File: config.mk
export PLATFORM = asap7
export DESIGN_NAME = tmds_mode_switcher_flat
export DESIGN_NICKNAME = d
export VERILOG_FILES = /design/src/rtl/tmds_mode_switcher_pkg.sv /design/src/rtl/tmds_mode_switcher_if.sv /design/src/rtl/tmds_mode_switcher_sync.sv /design/src/rtl/tmds_mode_switcher.sv /design/src/flat_wrapper.sv
export SDC_FILE = /design/constraint.sdc
export NUM_CORES = 1
export LEC_CHECK = 0
export BUFFER_PORTS_ARGS = -buffer_cell BUFx2_ASAP7_75t_R
export CAP_MARGIN = 20
export CORE_MARGIN = 1
export CORE_UTILIZATION = 38
export CORNER = BC
export DETAILED_ROUTE_END_ITERATION = 12
export PLACE_DENSITY = 0.83
export SLEW_MARGIN = 20
export SYNTH_ARGS = -nofsm -noshare
export SYNTH_HDL_FRONTEND = slang
export SYNTH_SLANG_ARGS = --single-unit
export TNS_END_PERCENT = 5
File: constraint.sdc
# times in ps, capacitances in fF
create_clock -name clk_pixel -period 220 [get_ports clk_pixel]
set_input_delay 33 -clock clk_pixel [delete_from_list [all_inputs] [get_ports clk_pixel]]
set_output_delay 33 -clock clk_pixel [all_outputs]
set_load 0.5 [all_outputs]
File: src/rtl/tmds_mode_switcher_pkg.sv
// -----------------------------------------------------------------------------
// tmds_switch_pkg
// Shared types and constants for the TMDS DVI/HDMI mode switcher.
//   state_e    : switcher FSM states (RUN, WAIT_ORIGIN, MUTE)
//   CTL_TOKEN  : TMDS control token sent on every lane while muted
//   CX_W/CY_W  : coordinate widths of the encoder cores
//   is_origin  : frame-origin detector on a coordinate pair
// -----------------------------------------------------------------------------
package tmds_switch_pkg;

  typedef enum logic [1:0] {
    RUN         = 2'd0,
    WAIT_ORIGIN = 2'd1,
    MUTE        = 2'd2
  } state_e;

  localparam int TMDS_W = 10;
  localparam int CX_W   = 12;
  localparam int CY_W   = 11;

  localparam logic [TMDS_W-1:0] CTL_TOKEN = 10'b1101010100;

  function automatic logic is_origin(input logic [CX_W-1:0] x,
                                     input logic [CY_W-1:0] y);
    return (x == '0) && (y == '0);
  endfunction

endpackage

File: src/rtl/tmds_mode_switcher_if.sv
// -----------------------------------------------------------------------------
// tmds_mode_switcher_if
// Bundles the mode request, both encoder cores' symbols/coordinates and the
// switcher outputs.
//   slave  : the switcher (consumes core data, drives tmds_channels/cx/cy/status)
//   master : the surrounding video path (drives request and core data)
// Optional macro TMDS_SWITCH_COUNT_EN adds switch_count.
// -----------------------------------------------------------------------------
interface tmds_mode_switcher_if #(
  parameter int NUM_CHANNELS = 3
);

  logic                                   dvi_request;
  logic [NUM_CHANNELS-1:0][9:0]           tmds_hdmi;
  logic [NUM_CHANNELS-1:0][9:0]           tmds_dvi;
  logic [tmds_switch_pkg::CX_W-1:0]       cx_hdmi;
  logic [tmds_switch_pkg::CY_W-1:0]       cy_hdmi;
  logic [tmds_switch_pkg::CX_W-1:0]       cx_dvi;
  logic [tmds_switch_pkg::CY_W-1:0]       cy_dvi;
  logic [NUM_CHANNELS-1:0][9:0]           tmds_channels;
  logic [tmds_switch_pkg::CX_W-1:0]       cx;
  logic [tmds_switch_pkg::CY_W-1:0]       cy;
  logic                                   dvi_active;
  logic                                   switching;
`ifdef TMDS_SWITCH_COUNT_EN
  logic [15:0]                            switch_count;
`endif

  modport slave (
    input  dvi_request, tmds_hdmi, tmds_dvi, cx_hdmi, cy_hdmi, cx_dvi, cy_dvi,
`ifdef TMDS_SWITCH_COUNT_EN
    output switch_count,
`endif
    output tmds_channels, cx, cy, dvi_active, switching
  );

  modport master (
    output dvi_request, tmds_hdmi, tmds_dvi, cx_hdmi, cy_hdmi, cx_dvi, cy_dvi,
`ifdef TMDS_SWITCH_COUNT_EN
    input  switch_count,
`endif
    input  tmds_channels, cx, cy, dvi_active, switching
  );

endinterface

File: src/rtl/tmds_mode_switcher_sync.sv
// -----------------------------------------------------------------------------
// bit_synchroniser
// STAGES-deep flip-flop chain bringing a single asynchronous bit into clk_i.
//   clk_i : destination clock
//   rst_i : synchronous active-high reset, loads every stage with RESET_VAL
//   d_i   : asynchronous input bit
//   q_o   : synchronised output (last stage)
// -----------------------------------------------------------------------------
module bit_synchroniser #(
  parameter int STAGES    = 2,
  parameter bit RESET_VAL = 1'b0
) (
  input  logic clk_i,
  input  logic rst_i,
  input  logic d_i,
  output logic q_o
);

  logic [STAGES-1:0] sync_q;

  always_ff @(posedge clk_i) begin
    if (rst_i) begin
      sync_q <= {STAGES{RESET_VAL}};
    end else begin
      sync_q <= {sync_q[STAGES-2:0], d_i};
    end
  end

  assign q_o = sync_q[STAGES-1];

endmodule

File: src/rtl/tmds_mode_switcher.sv
// -----------------------------------------------------------------------------
// tmds_mode_switcher
// Glitch-managed run-time selector between the HDMI and DVI TMDS encoder
// cores. A (possibly asynchronous) DVI request is synchronised, the switch is
// deferred to a frame origin of the active core, and the lanes are then held
// at the control token for MUTE_FRAMES frame origins so the sink re-locks.
//
// Ports:
//   clk_pixel : pixel clock, the only clock
//   reset     : synchronous active-high reset
//   bus       : tmds_mode_switcher_if.slave
//                 in : dvi_request, tmds_hdmi/tmds_dvi, cx/cy of both cores
//                 out: tmds_channels (registered, 1-cycle latency),
//                      cx/cy (active core, combinational), dvi_active,
//                      switching, switch_count (TMDS_SWITCH_COUNT_EN only)
//
// Optional feature macro: TMDS_SWITCH_COUNT_EN
//   Adds a saturating 16-bit count of completed mode changes.
// -----------------------------------------------------------------------------
module tmds_mode_switcher
  import tmds_switch_pkg::*;
#(
  parameter int NUM_CHANNELS = 3,
  parameter int MUTE_FRAMES  = 2,
  parameter int SYNC_STAGES  = 2,
  parameter bit DVI_AT_RESET = 1'b0
) (
  input  logic                 clk_pixel,
  input  logic                 reset,
  tmds_mode_switcher_if.slave  bus
);

  localparam logic [7:0] MUTE_LOAD = 8'(MUTE_FRAMES - 1);

  state_e                       state_q;
  logic                         dvi_active_q;
  logic [7:0]                   mute_cnt_q;
  logic                         origin_q;
  logic [NUM_CHANNELS-1:0][9:0] tmds_q;
  logic [NUM_CHANNELS-1:0][9:0] tmds_d;
  logic                         req_s;
  logic                         origin;
  logic                         frame_pulse;
  logic [CX_W-1:0]              cx_sel;
  logic [CY_W-1:0]              cy_sel;

`ifdef TMDS_SWITCH_COUNT_EN
  logic [15:0]                  switch_count_q;

  function automatic logic [15:0] sat_inc16(input logic [15:0] v);
    return (v == 16'hFFFF) ? v : v + 16'd1;
  endfunction
`endif

  bit_synchroniser #(
    .STAGES    (SYNC_STAGES),
    .RESET_VAL (DVI_AT_RESET)
  ) u_req_sync (
    .clk_i (clk_pixel),
    .rst_i (reset),
    .d_i   (bus.dvi_request),
    .q_o   (req_s)
  );

  // Coordinates follow the mode currently on the wire, so during a mute the
  // origin detector keeps tracking the core that is being switched away from.
  assign cx_sel = dvi_active_q ? bus.cx_dvi : bus.cx_hdmi;
  assign cy_sel = dvi_active_q ? bus.cy_dvi : bus.cy_hdmi;

  // Edge-detect the origin so a coordinate stalled at (0,0) counts once.
  assign origin      = is_origin(cx_sel, cy_sel);
  assign frame_pulse = origin && !origin_q;

  always_comb begin
    tmds_d = tmds_q;
    if (state_q == MUTE) begin
      tmds_d = {NUM_CHANNELS{CTL_TOKEN}};
    end else if (dvi_active_q) begin
      tmds_d = bus.tmds_dvi;
    end else begin
      tmds_d = bus.tmds_hdmi;
    end
  end

  // ---- output register stage / mode FSM ----
  always_ff @(posedge clk_pixel) begin
    if (reset) begin
      state_q      <= RUN;
      dvi_active_q <= DVI_AT_RESET;
      mute_cnt_q   <= '0;
      origin_q     <= 1'b0;
      tmds_q       <= {NUM_CHANNELS{CTL_TOKEN}};
`ifdef TMDS_SWITCH_COUNT_EN
      switch_count_q <= '0;
`endif
    end else begin
      origin_q <= origin;
      tmds_q   <= tmds_d;
      case (state_q)
        RUN: begin
          // A coincident frame_pulse is deliberately not consumed here; the
          // mute is anchored to the next clean origin.
          if (req_s != dvi_active_q) begin
            state_q <= WAIT_ORIGIN;
          end
        end
        WAIT_ORIGIN: begin
          if (req_s == dvi_active_q) begin
            state_q <= RUN;
          end else if (frame_pulse) begin
            state_q    <= MUTE;
            mute_cnt_q <= MUTE_LOAD;
          end
        end
        MUTE: begin
          // Request reversals do not abort the mute; the mode taken at exit
          // is whatever the synchronised request is on the final origin.
          if (frame_pulse) begin
            if (mute_cnt_q == '0) begin
              dvi_active_q <= req_s;
              state_q      <= RUN;
`ifdef TMDS_SWITCH_COUNT_EN
              if (req_s != dvi_active_q) begin
                switch_count_q <= sat_inc16(switch_count_q);
              end
`endif
            end else begin
              mute_cnt_q <= mute_cnt_q - 8'd1;
            end
          end
        end
        default: begin
          state_q <= RUN;
        end
      endcase
    end
  end

  assign bus.tmds_channels = tmds_q;
  assign bus.cx            = cx_sel;
  assign bus.cy            = cy_sel;
  assign bus.dvi_active    = dvi_active_q;
  assign bus.switching     = (state_q != RUN);
`ifdef TMDS_SWITCH_COUNT_EN
  assign bus.switch_count  = switch_count_q;
`endif

endmodule

File: src/flat_wrapper.sv
// flat-port wrapper written by rule: the top's interface ports become plain ports
module tmds_mode_switcher_flat import tmds_switch_pkg::*;
#(
  parameter int NUM_CHANNELS = 3,
  parameter int MUTE_FRAMES  = 2,
  parameter int SYNC_STAGES  = 2,
  parameter bit DVI_AT_RESET = 1'b0
)
  (clk_pixel, reset, bus_dvi_request, bus_tmds_hdmi, bus_tmds_dvi, bus_cx_hdmi, bus_cy_hdmi, bus_cx_dvi, bus_cy_dvi, bus_tmds_channels, bus_cx, bus_cy, bus_dvi_active, bus_switching);
  tmds_mode_switcher_if #(.NUM_CHANNELS(NUM_CHANNELS)) bus_i ();
  input  logic clk_pixel;
  input  logic reset;
  input wire logic [$bits(bus_i.dvi_request)-1:0] bus_dvi_request;
  input wire logic [$bits(bus_i.tmds_hdmi)-1:0] bus_tmds_hdmi;
  input wire logic [$bits(bus_i.tmds_dvi)-1:0] bus_tmds_dvi;
  input wire logic [$bits(bus_i.cx_hdmi)-1:0] bus_cx_hdmi;
  input wire logic [$bits(bus_i.cy_hdmi)-1:0] bus_cy_hdmi;
  input wire logic [$bits(bus_i.cx_dvi)-1:0] bus_cx_dvi;
  input wire logic [$bits(bus_i.cy_dvi)-1:0] bus_cy_dvi;
  output wire logic [$bits(bus_i.tmds_channels)-1:0] bus_tmds_channels;
  output wire logic [$bits(bus_i.cx)-1:0] bus_cx;
  output wire logic [$bits(bus_i.cy)-1:0] bus_cy;
  output wire logic [$bits(bus_i.dvi_active)-1:0] bus_dvi_active;
  output wire logic [$bits(bus_i.switching)-1:0] bus_switching;
  assign bus_i.dvi_request = bus_dvi_request;
  assign bus_i.tmds_hdmi = bus_tmds_hdmi;
  assign bus_i.tmds_dvi = bus_tmds_dvi;
  assign bus_i.cx_hdmi = bus_cx_hdmi;
  assign bus_i.cy_hdmi = bus_cy_hdmi;
  assign bus_i.cx_dvi = bus_cx_dvi;
  assign bus_i.cy_dvi = bus_cy_dvi;
  assign bus_tmds_channels = bus_i.tmds_channels;
  assign bus_cx = bus_i.cx;
  assign bus_cy = bus_i.cy;
  assign bus_dvi_active = bus_i.dvi_active;
  assign bus_switching = bus_i.switching;
  tmds_mode_switcher #(.NUM_CHANNELS(NUM_CHANNELS), .MUTE_FRAMES(MUTE_FRAMES), .SYNC_STAGES(SYNC_STAGES), .DVI_AT_RESET(DVI_AT_RESET)) u_core (.clk_pixel(clk_pixel), .reset(reset), .bus(bus_i));
endmodule
==> results of run 1 <==
==> final cells by class <==
type                       instances  area [um^2]  area share, %
multi-input combinational        195         18.9           36.3
timing repair buffer             187         14.1           27.2
sequential                        44         12.8           24.7
inverter                          70         3.12           5.99
tap                               70         2.04           3.92
clock buffer                       6        0.802           1.54
clock inverter                     2        0.190          0.364
==> flip-flops by register name, indices dropped and copies added, names as in the netlist <==
name,cells
u_core.bus.tmds_channels,30
u_core.mute_cnt_q,8
u_core.state_q,2
u_core.u_req_sync.sync_q,2
u_core.bus.dvi_active,1
u_core.origin_q,1
==> logic make-up (layout without fill, tap and decap cells) <==
| logic type | Yosys count | in the layout |
|---|---|---|
| flops | 44 | 44 |
| buf+inv | 88 | 265 |
| xor+xnor | 2 | 2 |
| compound gates | 77 | 77 |
| simple gates | 116 | 116 |
==> synthesized netlist by cell type (2+ instances only) <==
| cell | number |
|---|---|
| AO21x2 | 2 |
| BUFx2 | 15 |
| AND4x1 | 2 |
| OA211x2 | 20 |
| OR3x1 | 2 |
| BUFx6f | 2 |
| AND2x2 | 44 |
| OAI22x1 | 2 |
| AOI21x1 | 3 |
| AO21x1 | 43 |
| AND3x1 | 23 |
| OA21x2 | 5 |
| OR5x1 | 5 |
| OR4x1 | 4 |
| DFFHQNx1 | 44 |
| NOR2x1 | 8 |
| NAND3x1 | 3 |
| OR2x2 | 3 |
| NAND2x1 | 20 |
| INVx1 | 69 |
==> worst reg2reg max path: cells and delay by family (launching register included) <==
kind / cells / stage delay [ps]
AOI/OAI and AO/OA: 2 / 30
DFF: 1 / 49
buffers and inverters: 2 / 40
and+or+nand+nor: 4 / 104
==> stage by stage <==
step	hold slack (ps)	utilization (%)
2_1_floorplan	32.8	-
3_3_place_gp	33.3	55.4
3_5_place_dp	33.4	55.4
4_1_cts	6.19	56.7
5_1_grt	6.50	56.7
6_report	5.91	56.7
==> power groups by stage <==
stage	sequential, mW	combinational, mW	clock [mW]
3_5_place_dp	0.322	0.131	0
3_3_place_gp	0.322	0.130	0
6_report	0.311	0.131	0.208
5_1_grt	0.312	0.137	0.218
4_1_cts	0.311	0.132	0.210
2_1_floorplan	0.322	0.0587	0
==> repair_timing <==
item / in CTS / in global routing
pin swaps: 2 / 1
hold endpoints to repair: 1 / 0
setup endpoints to repair: 16 / 23
hold buffers: 1 / 0
resized for setup: 3 / 1
==> routing by layer <==
metal  wire length [um]  vias to the layer above
M1                    -                     1403
M2                  301                     1632
M3                  429                      255
M4                  153                       74
M5                   61                        0
M6                    0                        0
M7                    0                        -
==> worst min-delay path by stage <==
stage                           startpoint                          end  slack, ps  cells after the start
2_1_floorplan  u_core.u_req_sync.sync_q[0]  u_core.u_req_sync.sync_q[1]         33                      1
3_3_place_gp   u_core.u_req_sync.sync_q[0]  u_core.u_req_sync.sync_q[1]         33                      1
3_5_place_dp   u_core.u_req_sync.sync_q[0]  u_core.u_req_sync.sync_q[1]         33                      1
4_1_cts                              reset  u_core.u_req_sync.sync_q[1]          6                      2
5_1_grt                              reset  u_core.u_req_sync.sync_q[1]          6                      2
6_report                             reset  u_core.u_req_sync.sync_q[1]          6                      2
==> results.cfg, run 1 <==
[outcome]
status = finished, violations left
violations = negative setup slack

[floorplanning]
coreArea_um2 = 91.9
start_util_pct = 39.6
die_h_um = 11.8
die_w_um = 11.8
die_area_um2 = 139
fp-row-count = 35
num_io_pins = 164

[critical_path]
critPathTopFamily = simple AND/OR/NAND/NOR gates
cpPeakStageDelay_ps = 49
critPathMaxFanout = 18
required_ps = 254
worstPathArrival_ps = 264
ff2ff_path_depth = 8
path_cells = BUFx6f, OR5x1, OA21x2, OR5x1, NOR3x2, BUFx6f, AND3x1, AO22x2
crit_buf_inv = 2
path_depth = 8
cp-end-kind = register
r2r-start = u_core.bus.dvi_active
r2r_slack_ps = -10
criticalPathCategory = reg2reg
crit_end = u_core.mute_cnt_q[5]
critPathSlowestCell = DFFHQNx2
crit_start = u_core.bus.dvi_active
r2r_end = u_core.mute_cnt_q[5]
cp-start-kind = register

[route]
wl_um = 946
wl_per_cell_um = 1.65
vias_per_cell = 5.86
final_antenna_net_count = 0
drt_iter0_drc = 68
drcViolationCount = 0
dr.pass1.iters = 4
num_vias = 3364

[power]
power_switching_share_pct = 24.2
pwr-share-clk_pct = 32.0
p_int_mw = 0.493
ir_drop_mv = 4.74
power_frac_seq_pct = 47.8
cellPowerDensity_nw_per_um2 = 12500
switching_power_mw = 0.158
p_comb_share_pct = 20.1
p_total_mw = 0.651
p_leak_nw = 34.6

[timing]
finalCritPeriodShare_pct = 104
setup_ws_ps = -9.73
tightestPinTransition_ps = 55.2
finalSetupTns_ps = -80.5
fmax_mhz = 4350
rsz0062_at_grt = true
slew_headroom_pct = 82.7
hold_viol = 0
finClkSkew_ps = 4.19
report.final.slew_viol_count = 0
setup_viol = 17
fin_crit_ps = 230

[cts]
cts_tree = done
htreeDepth = 2
clk_latency_ps = 41
root_buffer = BUFx2
cts_num_sinks = 44
cts_buffer_depth = 2
postCtsSetupRepairBufs = 0
clkTransAtPathRegs_ps = 33
cts_made_buffers = 5

[synthesis]
synth_top_area_share_pct = 35.3
asyncSetResetFlopFracSynth_pct = 0
yosys.area.top_type = DFFHQNx1
syn_inst = 327
synth_comb_area_leader = simple AND/OR/NAND/NOR gates
synth_fp_nets = 436
yosysSeqAreaShare_pct = 35.3
synthXorXnorAreaFrac_pct = 0.882
syn-cell-area_um2 = 36.3
synth_compound_area_share_pct = 21.4
synthAdderAreaFrac_pct = 0
synth_warnings = 1
yosys-top-cells-area = DFFHQNx1, AND2x2, AO21x1
yosys.area_share.simple_pct = 29.8
synth_ff_type = DFFHQNx1
synth.avg_cell_area_um2 = 0.111
ys_ff_latch = 44
synth_cell_type_count = 28

[grt]
globalRoutem4Util_pct = 5.90
grt_first_pass_wirelength_um = 1490
grt_overflow = 0
grt.busiest_layer = M3
grt_start_max_net_pins = 29
grt_use_m3_pct = 16.8
grtUsagem2_pct = 14.6
grt_pass1_vias = 3427
grt_use_total_pct = 8.30

[finish]
layout.cells.most_common_list = BUFx2, INVx1, AND2x2, AO21x1, DFFHQNx1
layout-drive-gt1-share_pct = 54.6
finalNonFillerCells = 574
fillers = 532
finalInstanceArea_um2 = 52.1
final_common_cell = BUFx2
area_growth_syn_to_layout_pct = 43.2
nets = 612
antenna_cells = 0

[hold_path]
hp-class = in2reg

[placed_design]
dpl_worst_slack_ps = -8.18
dp_hpwl_um = 812
place_inst = 565
io_buffers = 163
gp_congestion = 0.594
place_area_um2 = 50.9

[run]
cap_violations = 0
Power figures use the tool's default switching activity.
==> run 2: changes to the inputs <==
ABC_CLOCK_PERIOD_IN_PS = 220   (was unset)
SKIP_LAST_GASP = 1   (was unset)
==> results.cfg, run 2 (synthesis results as in run 1) <==
[outcome]
status = finished, violations left
violations = negative setup slack

[cts]
cts_buffer_depth = 2
clk_latency_ps = 41
clkTransAtPathRegs_ps = 33
cts_num_sinks = 44
postCtsSetupRepairBufs = 0
root_buffer = BUFx2
htreeDepth = 2
cts_made_buffers = 5
cts_tree = done

[floorplanning]
fp-row-count = 35
die_h_um = 11.8
die_w_um = 11.8
coreArea_um2 = 91.9
num_io_pins = 164
start_util_pct = 39.6
die_area_um2 = 139

[timing]
hold_slack_ps = 6.14
fin_crit_ps = 229
slew_headroom_pct = 82.5
tightestPinTransition_ps = 55.9
rsz0062_at_grt = true
report.final.slew_viol_count = 0
setup_ws_ps = -9.33
hold_viol = 0
finClkSkew_ps = 4.28
setup_viol = 16
finalCritPeriodShare_pct = 104
fmax_mhz = 4360

[power]
p_comb_share_pct = 20.1
power_switching_share_pct = 24.3
p_int_mw = 0.493
pwr-share-clk_pct = 32.0
ir_drop_mv = 4.74
cellPowerDensity_nw_per_um2 = 12500
switching_power_mw = 0.158
p_leak_nw = 34.5
power_frac_seq_pct = 47.8

[critical_path]
criticalPathCategory = reg2reg
critPathMaxFanout = 18
cp-start-kind = register
required_ps = 254
worstPathArrival_ps = 263
cp-end-kind = register

[placed_design]
io_buffers = 163
dp_hpwl_um = 812
gp_congestion = 0.594
dpl_worst_slack_ps = -8.18
place_inst = 565
place_area_um2 = 50.9

[grt]
grt_pass1_vias = 3431
grt_use_total_pct = 8.30
grt_overflow = 0
grt_first_pass_wirelength_um = 1490
grt_start_max_net_pins = 29

[route]
drcViolationCount = 0
drt_iter0_drc = 58
num_vias = 3365
wl_per_cell_um = 1.65
final_antenna_net_count = 0
dr.pass1.iters = 4
wl_um = 945
vias_per_cell = 5.86

[finish]
area_growth_syn_to_layout_pct = 43.2
antenna_cells = 0
finalNonFillerCells = 574
nets = 612
final_util_pct = 56.7
layout-drive-gt1-share_pct = 54.6
layout.cells.most_common_list = BUFx2, INVx1, AND2x2, AO21x1, DFFHQNx1
final_common_cell = BUFx2
finalInstanceArea_um2 = 52.1
largest_reg_flops = 30

[hold_path]
hp-class = in2reg

[run]
cap_violations = 0
==> run 2: layout make-up <==
cell class,count,area (um^2)
clock buffers,6,0.802
clock inverters,2,0.190
fillers,533,39.8
inverters,70,3.11
multi-input cells,195,18.9
flip-flops and latches,44,12.8
well taps,70,2.04
repair buffers,187,14.1
==> run 2: timing repair <==
item / 4_1_cts / 5_1_grt
hold buffers: 1 / 0
endpoints found under the hold margin: 1 / 0
gates resized for setup: 3 / 0
setup endpoints to repair: 16 / 23
==> run 2: path summary, 6_finish.rpt <==
path                            slack (ps)  cells after the start                     endpoint                         from
worst max register to register          -9                      8         u_core.mute_cnt_q[5]        u_core.bus.dvi_active
worst min register to register          35                      1  u_core.u_req_sync.sync_q[1]  u_core.u_req_sync.sync_q[0]
worst min-delay path                     6                      2  u_core.u_req_sync.sync_q[1]                        reset
worst max-delay path                    -9                      8         u_core.mute_cnt_q[5]        u_core.bus.dvi_active
==> run 2: stage by stage <==
stage | power [mW] | TNS (ps)
final | 0.651 | -71.9
after global routing | 0.667 | -224
after CTS | 0.654 | -61.1
after detailed placement | 0.453 | -29.1
after global placement | 0.452 | -9.06
after floorplan | 0.381 | -0.725
==> run 2: worst max-delay path, cell delays in order (launching register included) <==
cell and delay (ps):
DFFHQNx2 48, BUFx6f 19, INVx4 14, AO21x1 21, OR5x1 41, NOR3x2 13, BUFx6f 19, AND3x1 22
AO22x2 16
==> run 2: metal layers <==
metal / wire (um) / vias to the layer above / global-route usage [%]
M4: 154 / 72 / 5.90
M5: 60 / 0 / 3.54
M7: 0 / - / 0
M1: - / 1403 / -
M2: 301 / 1642 / 14.6
M6: 0 / 0 / 0
M3: 429 / 248 / 16.8
==> run 2: power groups by stage <==
| stage | registers (mW) | clock network, mW | logic, mW |
|---|---|---|---|
| detailed placement | 0.322 | 0 | 0.131 |
| global placement | 0.322 | 0 | 0.130 |
| floorplan | 0.322 | 0 | 0.0587 |
| CTS | 0.311 | 0.210 | 0.132 |
| finish | 0.311 | 0.208 | 0.131 |
| global route | 0.312 | 0.218 | 0.137 |
==> run 3: changes to the inputs <==
CELL_PAD_IN_SITES_DETAIL_PLACEMENT = 1   (was unset)
CELL_PAD_IN_SITES_GLOBAL_PLACEMENT = 1   (was unset)
CORE_UTILIZATION = 29   (was 38)
PLACE_DENSITY = 0.87   (was 0.83)
==> results.cfg, run 3 (synthesis results as in run 1) <==
[floorplanning]
coreArea_um2 = 123
die_area_um2 = 174
die_w_um = 13.2
start_util_pct = 29.5
die_h_um = 13.2
num_io_pins = 164
fp-row-count = 41

[power]
p_leak_nw = 34.1
ir_drop_mv = 6.05
cellPowerDensity_nw_per_um2 = 11600

[critical_path]
critPathSlowestCell = DFFHQNx2
critPathTopFamily = simple AND/OR/NAND/NOR gates
crit_top_cell = BUFx6f
cp-start-kind = register
required_ps = 253
ff2ff_path_depth = 9
cpPeakStageDelay_ps = 52
crit_buf_inv = 3
path_cells = BUFx6f, AND2x2, AO21x1, OR5x1, NOR3x2, BUFx6f, BUFx3, NAND2x1, OAI22x1
criticalPathCategory = reg2reg
critPathMaxFanout = 14
cp-end-kind = register
path_depth = 9
worstPathArrival_ps = 260

[cts]
clkTransAtPathRegs_ps = 20
cts_num_sinks = 44
root_buffer = BUFx4
htreeDepth = 2
cts_tree = done
cts_made_buffers = 5
clk_latency_ps = 43
cts_buffer_depth = 2

[grt]
grt_start_max_net_pins = 33
grt_overflow = 0
grt_first_pass_wirelength_um = 1700
grt_use_total_pct = 7.50
grt_pass1_vias = 3662

[route]
vias_per_cell = 5.74
wl_m2_um = 358
maxUsedRoutingLayer = M5
final_antenna_net_count = 0
route.m3.wl_um = 478
wl_um = 1050
drcViolationCount = 0
num_vias = 3345
dr.pass1.iters = 3
wl_m4_um = 132
drt_iter0_drc = 51
wl_per_cell_um = 1.81

[timing]
finClkSkew_ps = 2.94
slew_headroom_pct = 77.7
report.final.slew_viol_count = 0
finalSetupTns_ps = -39.3
tightestPinTransition_ps = 71.4
setup_viol = 10
setup_ws_ps = -7.50
finalCritPeriodShare_pct = 103
rsz0062_at_grt = true
fin_crit_ps = 228
fmax_mhz = 4400
hold_viol = 0

[outcome]
violations = negative setup slack
status = finished, violations left

[finish]
final_util_pct = 42.1
final_common_cell = BUFx2
antenna_cells = 0
largest_reg_flops = 30
fillers = 890
seq_area_um2 = 12.8
nets = 610
multiInputGateArea_um2 = 18.9
area_growth_syn_to_layout_pct = 42.7
layout.cells.most_common_list = BUFx2, INVx1, AND2x2, AO21x1, DFFHQNx1
layout-drive-gt1-share_pct = 54.3

[placed_design]
dp_hpwl_um = 906
io_buffers = 163
gp_congestion = 0.566

[run]
cap_violations = 0

[hold_path]
whs_path_depth = 2
hp-class = in2reg
[run 3: cell types whose count changed in the layout (fill, tap and decap cells not counted), sizes merged]
cell and delta:
BUF -3
[run 3: area by class of cell]
type,instances,share of cell area [%]
multi-input cells,195,36.5
repair buffers,185,26.9
flip-flops and latches,44,24.8
inverters,70,5.96
well taps,82,4.61
clock buffers,5,0.984
clock inverters,2,0.281
[run 3: worst paths after layout]
kind | from | slack [ps] | end
setup / recovery | u_core.bus.dvi_active | -8 | u_core.mute_cnt_q[7]
hold / removal | reset | 6 | u_core.u_req_sync.sync_q[1]
setup reg to reg | u_core.bus.dvi_active | -8 | u_core.mute_cnt_q[7]
hold reg to reg | u_core.u_req_sync.sync_q[0] | 34 | u_core.u_req_sync.sync_q[1]
[run 3: per-stage QoR]
stage	total power [mW]	instance area, um^2	std cells	hold slack, ps	setup WS [ps]
4_1_cts	0.609	51.7	582	6.89	-10.1
5_1_grt	0.625	51.9	583	5.94	-17.6
3_3_place_gp	0.453	51.0	574	34.3	-7.43
3_5_place_dp	0.455	51.0	574	33.6	-10.1
6_report	0.604	51.9	583	6.47	-7.50
2_1_floorplan	0.381	36.4	327	32.8	-0.725
[run 3: what timing repair did]
item,4_1_cts,5_1_grt
hold buffers,1,0
setup buffers,0,1
endpoints found under the setup margin,10,24
endpoints found under the hold margin,1,0
resized for setup,0,0
cloned,0,0
[run 3: layer usage]
metal | GRT usage (%) | up-vias
M1 | - | 1398
M2 | 13.3 | 1665
M3 | 14.8 | 207
M4 | 4.88 | 75
M5 | 4.03 | 0
M6 | 0 | 0
M7 | 0 | -
[run 3: where the power goes]
| part | leakage [nW] | switching (mW) | total [mW] | internal [mW] |
|---|---|---|---|---|
| Combinational | 26.8 | 0.0454 | 0.132 | 0.0863 |
| Sequential | 6.82 | 0.00379 | 0.311 | 0.307 |
| Clock | 0.478 | 0.101 | 0.161 | 0.0598 |
| Total | 34.1 | 0.151 | 0.604 | 0.453 |
[run 3: worst reg2reg max path, stage delays in order (launching register included)]
cell      delay, ps
DFFHQNx2         52
BUFx6f           22
AND2x2           18
AO21x1           18
OR5x1            41
NOR3x2           12
BUFx6f           17
BUFx3            16
NAND2x1          10
OAI22x1          12
